**src/rtl/nr_div_pkg.sv**
```systemverilog
// Shared definitions for the non-restoring divider: controller states,
// default operand width and iteration-counter width.
package nr_div_pkg;

   localparam int DEF_WIDTH = 8;
   // Wide enough to count iterations for any WIDTH up to 255.
   localparam int CNT_W     = 8;

   typedef enum logic [2:0] {
      IDLE,
      ITER,
      FIX,
      OUT_Q,
      OUT_R
   } state_t;

endpackage

```
**src/rtl/nr_div_step.sv**
```systemverilog
// One radix-2 non-restoring iteration: shift {A,quotient} left, then add or
// subtract the divisor depending on the sign of the old partial remainder.
module nr_div_step #(
   parameter int WIDTH = nr_div_pkg::DEF_WIDTH
) (
   input  logic [WIDTH:0]   a_in,
   input  logic [WIDTH-1:0] q_in,
   input  logic [WIDTH-1:0] m,
   output logic [WIDTH:0]   a_out,
   output logic [WIDTH-1:0] q_out
);

   logic [WIDTH:0] a_shift;
   logic [WIDTH:0] m_ext;

   assign a_shift = {a_in[WIDTH-1:0], q_in[WIDTH-1]};
   assign m_ext   = {1'b0, m};

   // The sign of the partial remainder before the shift selects the operation.
   assign a_out = a_in[WIDTH] ? (a_shift + m_ext) : (a_shift - m_ext);
   assign q_out = {q_in[WIDTH-2:0], ~a_out[WIDTH]};

endmodule

```
**src/rtl/nr_div.sv**
```systemverilog
// Sequential unsigned non-restoring divider with fixed WIDTH+3 cycle latency;
// presents the quotient then the remainder on outbus, each qualified by valid.
module nr_div
   import nr_div_pkg::*;
#(
   parameter int WIDTH = DEF_WIDTH
) (
   input  logic             clk,
   input  logic             reset,
   input  logic             start,
   output logic             busy,
   input  logic [WIDTH-1:0] M,
   input  logic [WIDTH-1:0] Q,
   output logic [WIDTH-1:0] outbus,
   output logic             valid,
   output logic             dz
);

   state_t             state, next_state;
   logic [WIDTH:0]     a_reg, a_step;
   logic [WIDTH-1:0]   q_reg, q_step, m_reg;
   logic [CNT_W-1:0]   cnt;

   nr_div_step #(.WIDTH(WIDTH)) u_step (
      .a_in  (a_reg),
      .q_in  (q_reg),
      .m     (m_reg),
      .a_out (a_step),
      .q_out (q_step)
   );

   always_ff @(posedge clk or negedge reset) begin
      if (!reset) state <= IDLE;
      else        state <= next_state;
   end

   always_comb begin
      // NOTE: next_state gets a default before the case so no path leaves it unassigned (no latch).
      next_state = state;
      case (state)
         IDLE:    if (start) next_state = ITER;
         ITER:    if (cnt == CNT_W'(WIDTH - 1)) next_state = FIX;
         FIX:     next_state = OUT_Q;
         OUT_Q:   next_state = OUT_R;
         OUT_R:   next_state = IDLE;
         default: next_state = IDLE;
      endcase
   end

   // Outputs are registered so they change only on clock edges, except reset.
   always_ff @(posedge clk or negedge reset) begin
      if (!reset) begin
         // NOTE: sequential state uses non-blocking assignments so every register sees pre-edge values.
         a_reg  <= '0;
         q_reg  <= '0;
         m_reg  <= '0;
         cnt    <= '0;
         busy   <= 1'b0;
         valid  <= 1'b0;
         dz     <= 1'b0;
         outbus <= '0;
      end else begin
         case (state)
            IDLE: begin
               if (start) begin
                  m_reg <= M;
                  q_reg <= Q;
                  a_reg <= '0;
                  cnt   <= '0;
                  busy  <= 1'b1;
               end
            end
            ITER: begin
               a_reg <= a_step;
               q_reg <= q_step;
               cnt   <= cnt + CNT_W'(1);
            end
            FIX: begin
               if (a_reg[WIDTH]) a_reg <= a_reg + {1'b0, m_reg};
               outbus <= q_reg;
               valid  <= 1'b1;
               dz     <= (m_reg == '0);
            end
            OUT_Q: begin
               outbus <= a_reg[WIDTH-1:0];
            end
            OUT_R: begin
               outbus <= '0;
               valid  <= 1'b0;
               dz     <= 1'b0;
               busy   <= 1'b0;
            end
            default: ;
         endcase
      end
   end

endmodule

```
**config.mk**
```make
export PLATFORM = asap7
export DESIGN_NAME = nr_div
export DESIGN_NICKNAME = d
export VERILOG_FILES = /design/src/rtl/nr_div_pkg.sv /design/src/rtl/nr_div_step.sv /design/src/rtl/nr_div.sv
export SDC_FILE = /design/constraint.sdc
export NUM_CORES = 1
export LEC_CHECK = 0
export BUFFER_PORTS_ARGS = -buffer_cell BUFx2_ASAP7_75t_R
export CAP_MARGIN = 15
export CORE_AREA = 1 1 14.3 14.5
export CORNER = TC
export CTS_BUF_LIST = BUFx8_ASAP7_75t_R
export CTS_CLUSTER_SIZE = 14
export DETAILED_ROUTE_END_ITERATION = 8
export DIE_AREA = 0 0 15.3 15.5
export PLACE_DENSITY = 0.56
export SYNTH_ARGS = -nofsm -noshare
export SYNTH_HDL_FRONTEND = slang
export SYNTH_SLANG_ARGS = --single-unit
```
**constraint.sdc**
```tcl
# times in ps, capacitances in fF
create_clock -name clk -period 810 [get_ports clk]
set_input_delay 162 -clock clk [delete_from_list [all_inputs] [get_ports clk]]
set_output_delay 162 -clock clk [all_outputs]
set_load 1 [all_outputs]
```
==> impl_metrics.ini, run 1 <==
[sta]
relSlewSlack_pct = 31.2
period_needed_ps = 534
tightest_slew_ps = 220
rsz0062_at_grt = no
setup_viol = 0
slew_violations = 0
skew_ps = 3.01
hold_viol_final = 0
max_freq_mhz = 1870
finalSetupTns_ps = 0
finalCritPeriodShare_pct = 65.9

[global_route]
grt_pass1_vias = 3521
grt_max_degree = 48
gr-total-overflow = 0
grt_pass1_wl_um = 1760
grt_use_total_pct = 5.80

[drt]
dr.pass1.iters = 4
vias = 3670
wirelength_um = 1090
drt-vias-per-instance = 6.66
dr_wl_m4_um = 61
drt-wirelength-per-cell_um = 1.99
dr_wl_m3_um = 556
ant_nets = 0
m2Wirelength_um = 444
drc_errors = 0
drt_iter0_drc = 127

[clock_tree]
cts.sinks = 47
cts_root_buffer = BUFx8
clkLatencyLatePin_ps = 50
cts_tree = built
hold_buffers = 0
h-tree-depth = 2
numCtsBuffers = 5
postCtsSetupRepairBufs = 0
path_clk_slew_ps = 19
cts_buffer_depth = 2
cts-resized-gates = 0

[final_layout]
fin_nets = 479
fillers = 840
final_common_cell = INVx1
antenna_cells = 0
largest_reg_flops = 9
seqCellArea_um2 = 17.8
final_area_um2 = 58.1
syn_to_final_growth_pct = 11.5
layout_common_cells = 55 x INVx1, 47 x DFFASRHQNx1, 47 x TIEHIx1, 38 x AO21x1, 29 x BUFx2
drive_gt1_share_pct = 28.3
multi_input_area_um2 = 29.6

[yosys]
yosysTopAreaCell = DFFASRHQNx1
yosysUniqueCellTypes = 39
synth_top_cells_by_area = DFFASRHQNx1 34%, AO21x1 6.4%, INVx1 4.6%, OA21x2 4.1%, NOR2x1 3.7%
synth_area_per_cell_um2 = 0.132
yosys_register_bits = 47
syn_area_um2 = 52.1
syn_inst = 395
synth_top_area_share_pct = 34.2
yosys_warnings = 1
synthArstFlopShare_pct = 100
synth_top_flop_cell = DFFASRHQNx1
seq_area_frac_synth_pct = 34.2

[setup_path]
path_class = flop to flop
path_cells = INVx1, NOR2x1, XNOR2x2, INVx1, FAx1, INVx1, AND4x1, OA33x2, MAJx2, OA211x2, AO21x1, OA31x2
slowest_stage = DFFASRHQNx1
cp-start-kind = flop
endpoint_kind = flop
cp_max_fo = 18
rrSetupSlack_ps = 276
cp.required_ps = 857
critical_path.max_stage_delay_ps = 98
cp.arrival_ps = 580
cpMostUsedCell = INVx1

[place]
dp_hpwl_um = 788
placed_area_um2 = 57.1
finalWeightedCongestion = 0.561
portBuffers = 29

[floorplan]
die_w_um = 15.3
fp.coreArea_um2 = 175
initial_core_util_pct = 29.8
die-area_um2 = 237
die_h_um = 15.5
io_pins = 30
rows = 49

[min_path]
hold_class = flop to flop

[job]
drv_cap = 0

[outcome]
status = finished clean
## final timing paths
kind,startpoint,end,cells after the start
worst max-delay path,a_reg[8],a_reg[7],12
worst min-delay path,q_reg[3],q_reg[4],1
worst max register to register,a_reg[8],a_reg[7],12
worst min register to register,q_reg[3],q_reg[4],1
max in group asynchronous,reset,q_reg[3],1
min in group asynchronous,reset,m_reg[7],1
## routing by layer
metal	vias up	GRT usage (%)	share of wire [%]
M7	-	0	0
M6	0	0	0
M5	0	1.64	2.8
M4	25	1.62	5.6
M3	122	11.8	51
M2	2107	13.2	41
M1	1416	-	-
## Yosys cell counts, types with 11 or more instances
master,n
AND2x2,21
AND3x1,11
AO21x1,38
BUFx2,21
DFFASRHQNx1,47
INVx1,55
NAND2x1,18
NOR2x1,22
OA211x2,11
OA21x2,21
OAI21x1,12
OR3x1,13
## final cells by class
cell class	count	area share, %
clock buffers	5	1.51
clock inverters	2	0.276
inverters	55	4.14
multi-input cells	266	51.0
flip-flops and latches	47	30.7
well taps	98	4.92
tie cells	47	3.54
repair buffers	31	3.94
## critical path: cells and delay by family, from the launching register on
kind / cells / cell delay, ps
compound gates: 4 / 119
xor+xnor: 1 / 38
fa+ha+maj: 2 / 70
buf+inv: 3 / 134
flops: 1 / 98
simple gates: 2 / 65
## cells by family after synthesis
group | after synthesis | share of synthesized area, %
other | 1 | 0.0839
AO/OA/AOI/OAI | 123 | 27.4
AND/OR/NAND/NOR | 115 | 20.4
buffers and inverters | 81 | 8.84
adder cells (fa/ha/maj) | 11 | 3.75
flip-flops | 47 | 34.2
XOR/XNOR | 17 | 5.29
## metrics by stage
stage	util [%]	hold slack (ps)	setup WS, ps	instances
floorplan	-	57.7	360	441
finish	33.2	58.5	276	551
CTS	33.2	60.7	279	551
global placement	32.6	60.7	295	544
global route	33.2	62.2	250	551
detailed placement	32.6	61.8	281	544
Power of run 1 is left out: the tool's default activity adds up to more than one toggle a clock period on the data nets, which glitch-free logic cannot reach.
==> run 2: changes to the inputs <==
--- a/config.mk
+++ b/config.mk
@@ -13,7 +13,7 @@
 export CTS_CLUSTER_SIZE = 14
 export DETAILED_ROUTE_END_ITERATION = 8
 export DIE_AREA = 0 0 15.3 15.5
-export PLACE_DENSITY = 0.56
+export PLACE_DENSITY = 0.58
 export SYNTH_ARGS = -nofsm -noshare
 export SYNTH_HDL_FRONTEND = slang
 export SYNTH_SLANG_ARGS = --single-unit
==> constraint.sdc (replaced) <==
# times in ps, capacitances in fF
create_clock -name clk -period 480 [get_ports clk]
set_input_delay 96 -clock clk [delete_from_list [all_inputs] [get_ports clk]]
set_output_delay 96 -clock clk [all_outputs]
set_load 1 [all_outputs]
==> run 2 against run 1 <==
  * Final area is 1.9% higher
  * Flip-flop and latch count did not move
  * Via count grew 0.30%
  * Clock skew rose by 0.058 ps
  * Critical path depth up 3
  * Highest routed layer unchanged
  * Non-clock buffer count up 10
==> impl_metrics.ini, run 2 (same netlist as run 1, synthesis figures left out) <==
[sta]
slew_violations = 0
relSlewSlack_pct = 33.6
setup_viol = 0
period_needed_ps = 459
hold_viol_final = 0
tightest_slew_ps = 213
fin_ws_ps = 20.8
finalSetupTns_ps = 0
rsz0062_at_grt = yes
max_freq_mhz = 2180
finalCritPeriodShare_pct = 95.7
skew_ps = 3.07

[setup_path]
cp.arrival_ps = 492
critPathLaunch = m_reg[0]
slowest_stage = DFFASRHQNx1
cp-start-kind = flop
r2r_start = m_reg[0]
rrSetupSlack_ps = 21
r2r_cells = 15
r2r-end = a_reg[6]
endpoint_kind = flop
cpMostUsedCell = FAx1
path_class = flop to flop
cp_max_fo = 4
critical_path.max_stage_delay_ps = 69
path_cells = OR2x2, FAx1, INVx1, FAx1, FAx1, INVx1, FAx1, INVx1, FAx1, XOR2x2, XNOR2x2, OAI21x1, AO32x1, INVx1, AND3x1
cp.required_ps = 512

[global_route]
grt_use_total_pct = 5.52
grt_pass1_wl_um = 1700
gr-total-overflow = 0
grt_pass1_vias = 3450
grt_max_degree = 48

[floorplan]
die_h_um = 15.5
io_pins = 30
fp.coreArea_um2 = 175
die_w_um = 15.3
rows = 49
die-area_um2 = 237
initial_core_util_pct = 29.8

[min_path]
hold_class = flop to flop
whs_path_depth = 1
hold_path.startpoint = q_reg[3]
hold_end = q_reg[4]

[drt]
drt-wirelength-per-cell_um = 1.86
dr.pass1.iters = 3
drt-vias-per-instance = 6.55
drt_iter0_drc = 108
ant_nets = 0
drc_errors = 0
vias = 3681
wirelength_um = 1050

[job]
drv_cap = 0

[place]
portBuffers = 29
finalWeightedCongestion = 0.576
dp_hpwl_um = 776
dp_slack_ps = 14.8

[final_layout]
drive_gt1_share_pct = 30.0
antenna_cells = 0
largest_reg_flops = 9
utilization_pct = 33.8
fin_nets = 489
final_common_cell = INVx1
layout_common_cells = 55 x INVx1, 47 x DFFASRHQNx1, 47 x TIEHIx1, 38 x AO21x1, 29 x BUFx2
syn_to_final_growth_pct = 13.6

[clock_tree]
cts.sinks = 47
cts_root_buffer = BUFx8
postCtsSetupRepairBufs = 0
cts_tree = built
h-tree-depth = 2
path_clk_slew_ps = 19
clkLatencyLatePin_ps = 50
cts-resized-gates = 0
cts_buffer_depth = 2
numCtsBuffers = 5
hold_buffers = 0

[outcome]
status = finished clean
run 2: area by class of cell:
cell class | instances | area (µm²)
Tap cell | 98 | 2.86
Clock inverter | 2 | 0.190
Sequential cell | 47 | 17.8
Tie cell | 47 | 2.06
Inverter | 55 | 2.41
Clock buffer | 6 | 1.05
Multi-Input combinational cell | 266 | 29.6
Fill cell | 850 | 116
Timing Repair Buffer | 41 | 3.16
run 2: critical path: cells and delay by family (launching register included):
kind                       cells  cell delay [ps]
adders and majority gates      5              131
and+or+nand+nor                2               56
buffers and inverters          4               66
DFF                            1               69
AOI/OAI and AO/OA              2               50
xor gates and xnor gates       2               68
run 2: how the worst max path moves through the flow:
stage	end	slack (ps)	cells past startpoint
after detailed placement	a_reg[6]	15	15
final	a_reg[6]	21	15
after global routing	a_reg[6]	-5	15
after floorplan	a_reg[6]	30	16
after global placement	a_reg[6]	19	15
after CTS	a_reg[6]	11	15
run 2: through the flow:
| stage | std cells | instance area [µm²] | hold WS [ps] |
|---|---|---|---|
| after detailed placement | 553 | 57.9 | 62.5 |
| after CTS | 561 | 59.1 | 60.6 |
| after global placement | 553 | 57.9 | 61.0 |
| after global routing | 562 | 59.2 | 61.6 |
| final | 562 | 59.2 | 60.3 |
| after floorplan | 441 | 54.1 | 57.7 |
run 2: metal layers:
metal	share of wire (%)	track usage [%]	up-vias	routed length (µm)
M1	-	-	1438	-
M2	42	12.9	2101	440
M3	50	11.0	124	522
M4	5.4	1.62	18	56
M5	2.5	1.37	0	26
M6	0	0	0	0
M7	0	0	-	0
Power of run 2 is left out for the same reason.
==> run 3: changes to the inputs <==
--- a/config.mk
+++ b/config.mk
@@ -7,13 +7,15 @@
 export LEC_CHECK = 0
 export BUFFER_PORTS_ARGS = -buffer_cell BUFx2_ASAP7_75t_R
 export CAP_MARGIN = 15
-export CORE_AREA = 1 1 14.3 14.5
+export CORE_AREA = 1 1 14.4 14.6
 export CORNER = TC
 export CTS_BUF_LIST = BUFx8_ASAP7_75t_R
 export CTS_CLUSTER_SIZE = 14
 export DETAILED_ROUTE_END_ITERATION = 8
-export DIE_AREA = 0 0 15.3 15.5
+export DIE_AREA = 0 0 15.4 15.6
 export PLACE_DENSITY = 0.58
 export SYNTH_ARGS = -nofsm -noshare
 export SYNTH_HDL_FRONTEND = slang
+export SYNTH_HIERARCHICAL = 1
+export SYNTH_MINIMUM_KEEP_SIZE = 0
 export SYNTH_SLANG_ARGS = --single-unit
==> run 3 against run 2 <==
  * Sequential share of layout area down 0.16 points
  * Final area grew 0.54%
  * Non-clock buffer count decreased by 1
  * Critical endpoint is now a_reg[7]
==> impl_metrics.ini, run 3 <==
[outcome]
status = finished clean

[drt]
dr_wl_m3_um = 494
drt-wirelength-per-cell_um = 1.83
dr_wl_m4_um = 84
maxUsedRoutingLayer = M5
vias = 3750
drc_errors = 0
m2Wirelength_um = 440
drt_iter0_drc = 135
wirelength_um = 1040
ant_nets = 0
dr.pass1.iters = 4
drt-vias-per-instance = 6.58

[setup_path]
crit_family = compound AO/OA/AOI/OAI gates
endpoint_kind = flop
cp.required_ps = 527
critical_path.max_stage_delay_ps = 63
path_class = flop to flop
path_buf_inv = 4
cp-start-kind = flop
slowest_stage = DFFASRHQNx1
cpMostUsedCell = INVx1
cp.arrival_ps = 498
cp_max_fo = 3
path_cells = INVx1, INVx2, NAND2x1, XNOR2x2, FAx1, INVx1, FAx1, INVx1, OA31x2, OA33x2, MAJx2, MAJx2, XNOR2x1, AO32x1, AO21x2

[floorplan]
die_w_um = 15.4
initial_core_util_pct = 29.3
rows = 50
io_pins = 30
die-area_um2 = 240
fp.coreArea_um2 = 180
die_h_um = 15.6

[final_layout]
final_common_cell = INVx1
antenna_cells = 0
syn_to_final_growth_pct = 12.8
layout_common_cells = 67 x INVx1, 47 x DFFASRHQNx1, 47 x TIEHIx1, 37 x OA21x2
largest_reg_flops = 9
drive_gt1_share_pct = 36.2
fin_nets = 491

[yosys]
yosysTopAreaCell = DFFASRHQNx1
seq_area_frac_synth_pct = 33.8
yosys_register_bits = 47
syn_area_um2 = 52.8
synth_top_cells_by_area = DFFASRHQNx1 34%, OA21x2 7.2%, INVx1 5.6%, AO21x1 4.8%, XNOR2x2 4.3%
synth_top_area_share_pct = 33.8
yosysMostFrequentCell = INVx1
syn_inst = 406
yosysUniqueCellTypes = 40
synth_area_per_cell_um2 = 0.130
synth_top_flop_cell = DFFASRHQNx1
yosys_warnings = 33
synthArstFlopShare_pct = 100
synthTopCellsByCount = 67 x INVx1, 47 x DFFASRHQNx1, 37 x OA21x2

[global_route]
grt_pass1_vias = 3413
grt_use_total_pct = 5.39
grt_max_degree = 48
grt_pass1_wl_um = 1690
gr-total-overflow = 0

[clock_tree]
cts-resized-gates = 0
cts_tree = built
h-tree-depth = 2
path_clk_slew_ps = 20
cts_buffer_depth = 2
postCtsSetupRepairBufs = 0
clkLatencyLatePin_ps = 51
cts.sinks = 47
hold_buffers = 0
cts_root_buffer = BUFx8
numCtsBuffers = 5

[place]
dp_slack_ps = 27.4
portBuffers = 29
dp_hpwl_um = 773
finalWeightedCongestion = 0.562

[sta]
hold_viol_final = 0
finalSetupTns_ps = 0
relSlewSlack_pct = 32.4
slew_violations = 0
finalCritPeriodShare_pct = 94.0
max_freq_mhz = 2220
setup_viol = 0
rsz0062_at_grt = no
tightest_slew_ps = 216
period_needed_ps = 451
fin_ws_ps = 29.0
skew_ps = 3.35

[job]
drv_cap = 0

[min_path]
hold_class = flop to flop
run 3: cell count changes after synthesis, sizes merged, moves of 5 or more:
cell / delta
INV: +13
XNOR2: +6
AO21: -8
NOR2: -8
AO22: -7
AND3: -5
MAJ: +6
AND4: -6
OA21: +16
AOI22: +5
run 3: worst reg2reg max path: stages, from the launching register on:
cell         delay (ps)
DFFASRHQNx1          63
INVx1                20
INVx2                12
NAND2x1              15
XNOR2x2              39
FAx1                 24
INVx1                24
FAx1                 36
INVx1                13
OA31x2               28
OA33x2               39
MAJx2                31
MAJx2                30
XNOR2x1              20
AO32x1               29
AO21x2               25
run 3: per-stage QoR:
step | hold slack, ps | cells | instance area (µm²) | util (%)
after CTS | 60.6 | 570 | 59.5 | 33.0
after floorplan | 57.8 | 452 | 54.8 | -
final | 60.9 | 570 | 59.5 | 33.0
after global routing | 62.5 | 570 | 59.5 | 33.0
after global placement | 60.2 | 562 | 58.1 | 32.3
after detailed placement | 60.9 | 562 | 58.1 | 32.3
run 3: final timing paths:
check                           slack, ps  cells past startpoint      from       end
worst max-delay path                   29                     15  a_reg[8]  a_reg[7]
worst min-delay path                   61                      1      busy      busy
worst max register to register         29                     15  a_reg[8]  a_reg[7]
worst min register to register         61                      1      busy      busy
max in group asynchronous             350                      1     reset  m_reg[5]
min in group asynchronous              85                      1     reset    cnt[2]
run 3: final cells by class:
cell class	instances	area, µm²
Tie cell	47	2.06
Fill cell	843	121
Multi-Input combinational cell	260	29.3
Tap cell	100	2.92
Sequential cell	47	17.8
Timing Repair Buffer	40	3.08
Clock buffer	5	0.875
Inverter	68	2.99
Clock inverter	3	0.481
run 3: cells by family after synthesis:
kind of cell | synth area share, %
and+or+nand+nor | 17.3
adders and majority gates | 3.65
AOI/OAI and AO/OA | 26.3
buffers and inverters | 10.6
other | 0.0829
xor gates and xnor gates | 8.29
DFF | 33.8
run 3: layer usage:
layer / up-vias / GRT usage, %
M1: 1427 / -
M2: 2099 / 13.1
M6: 0 / 0
M3: 202 / 10.3
M5: 0 / 1.39
M7: - / 0
M4: 22 / 1.47
Power of run 3 is left out for the same reason.
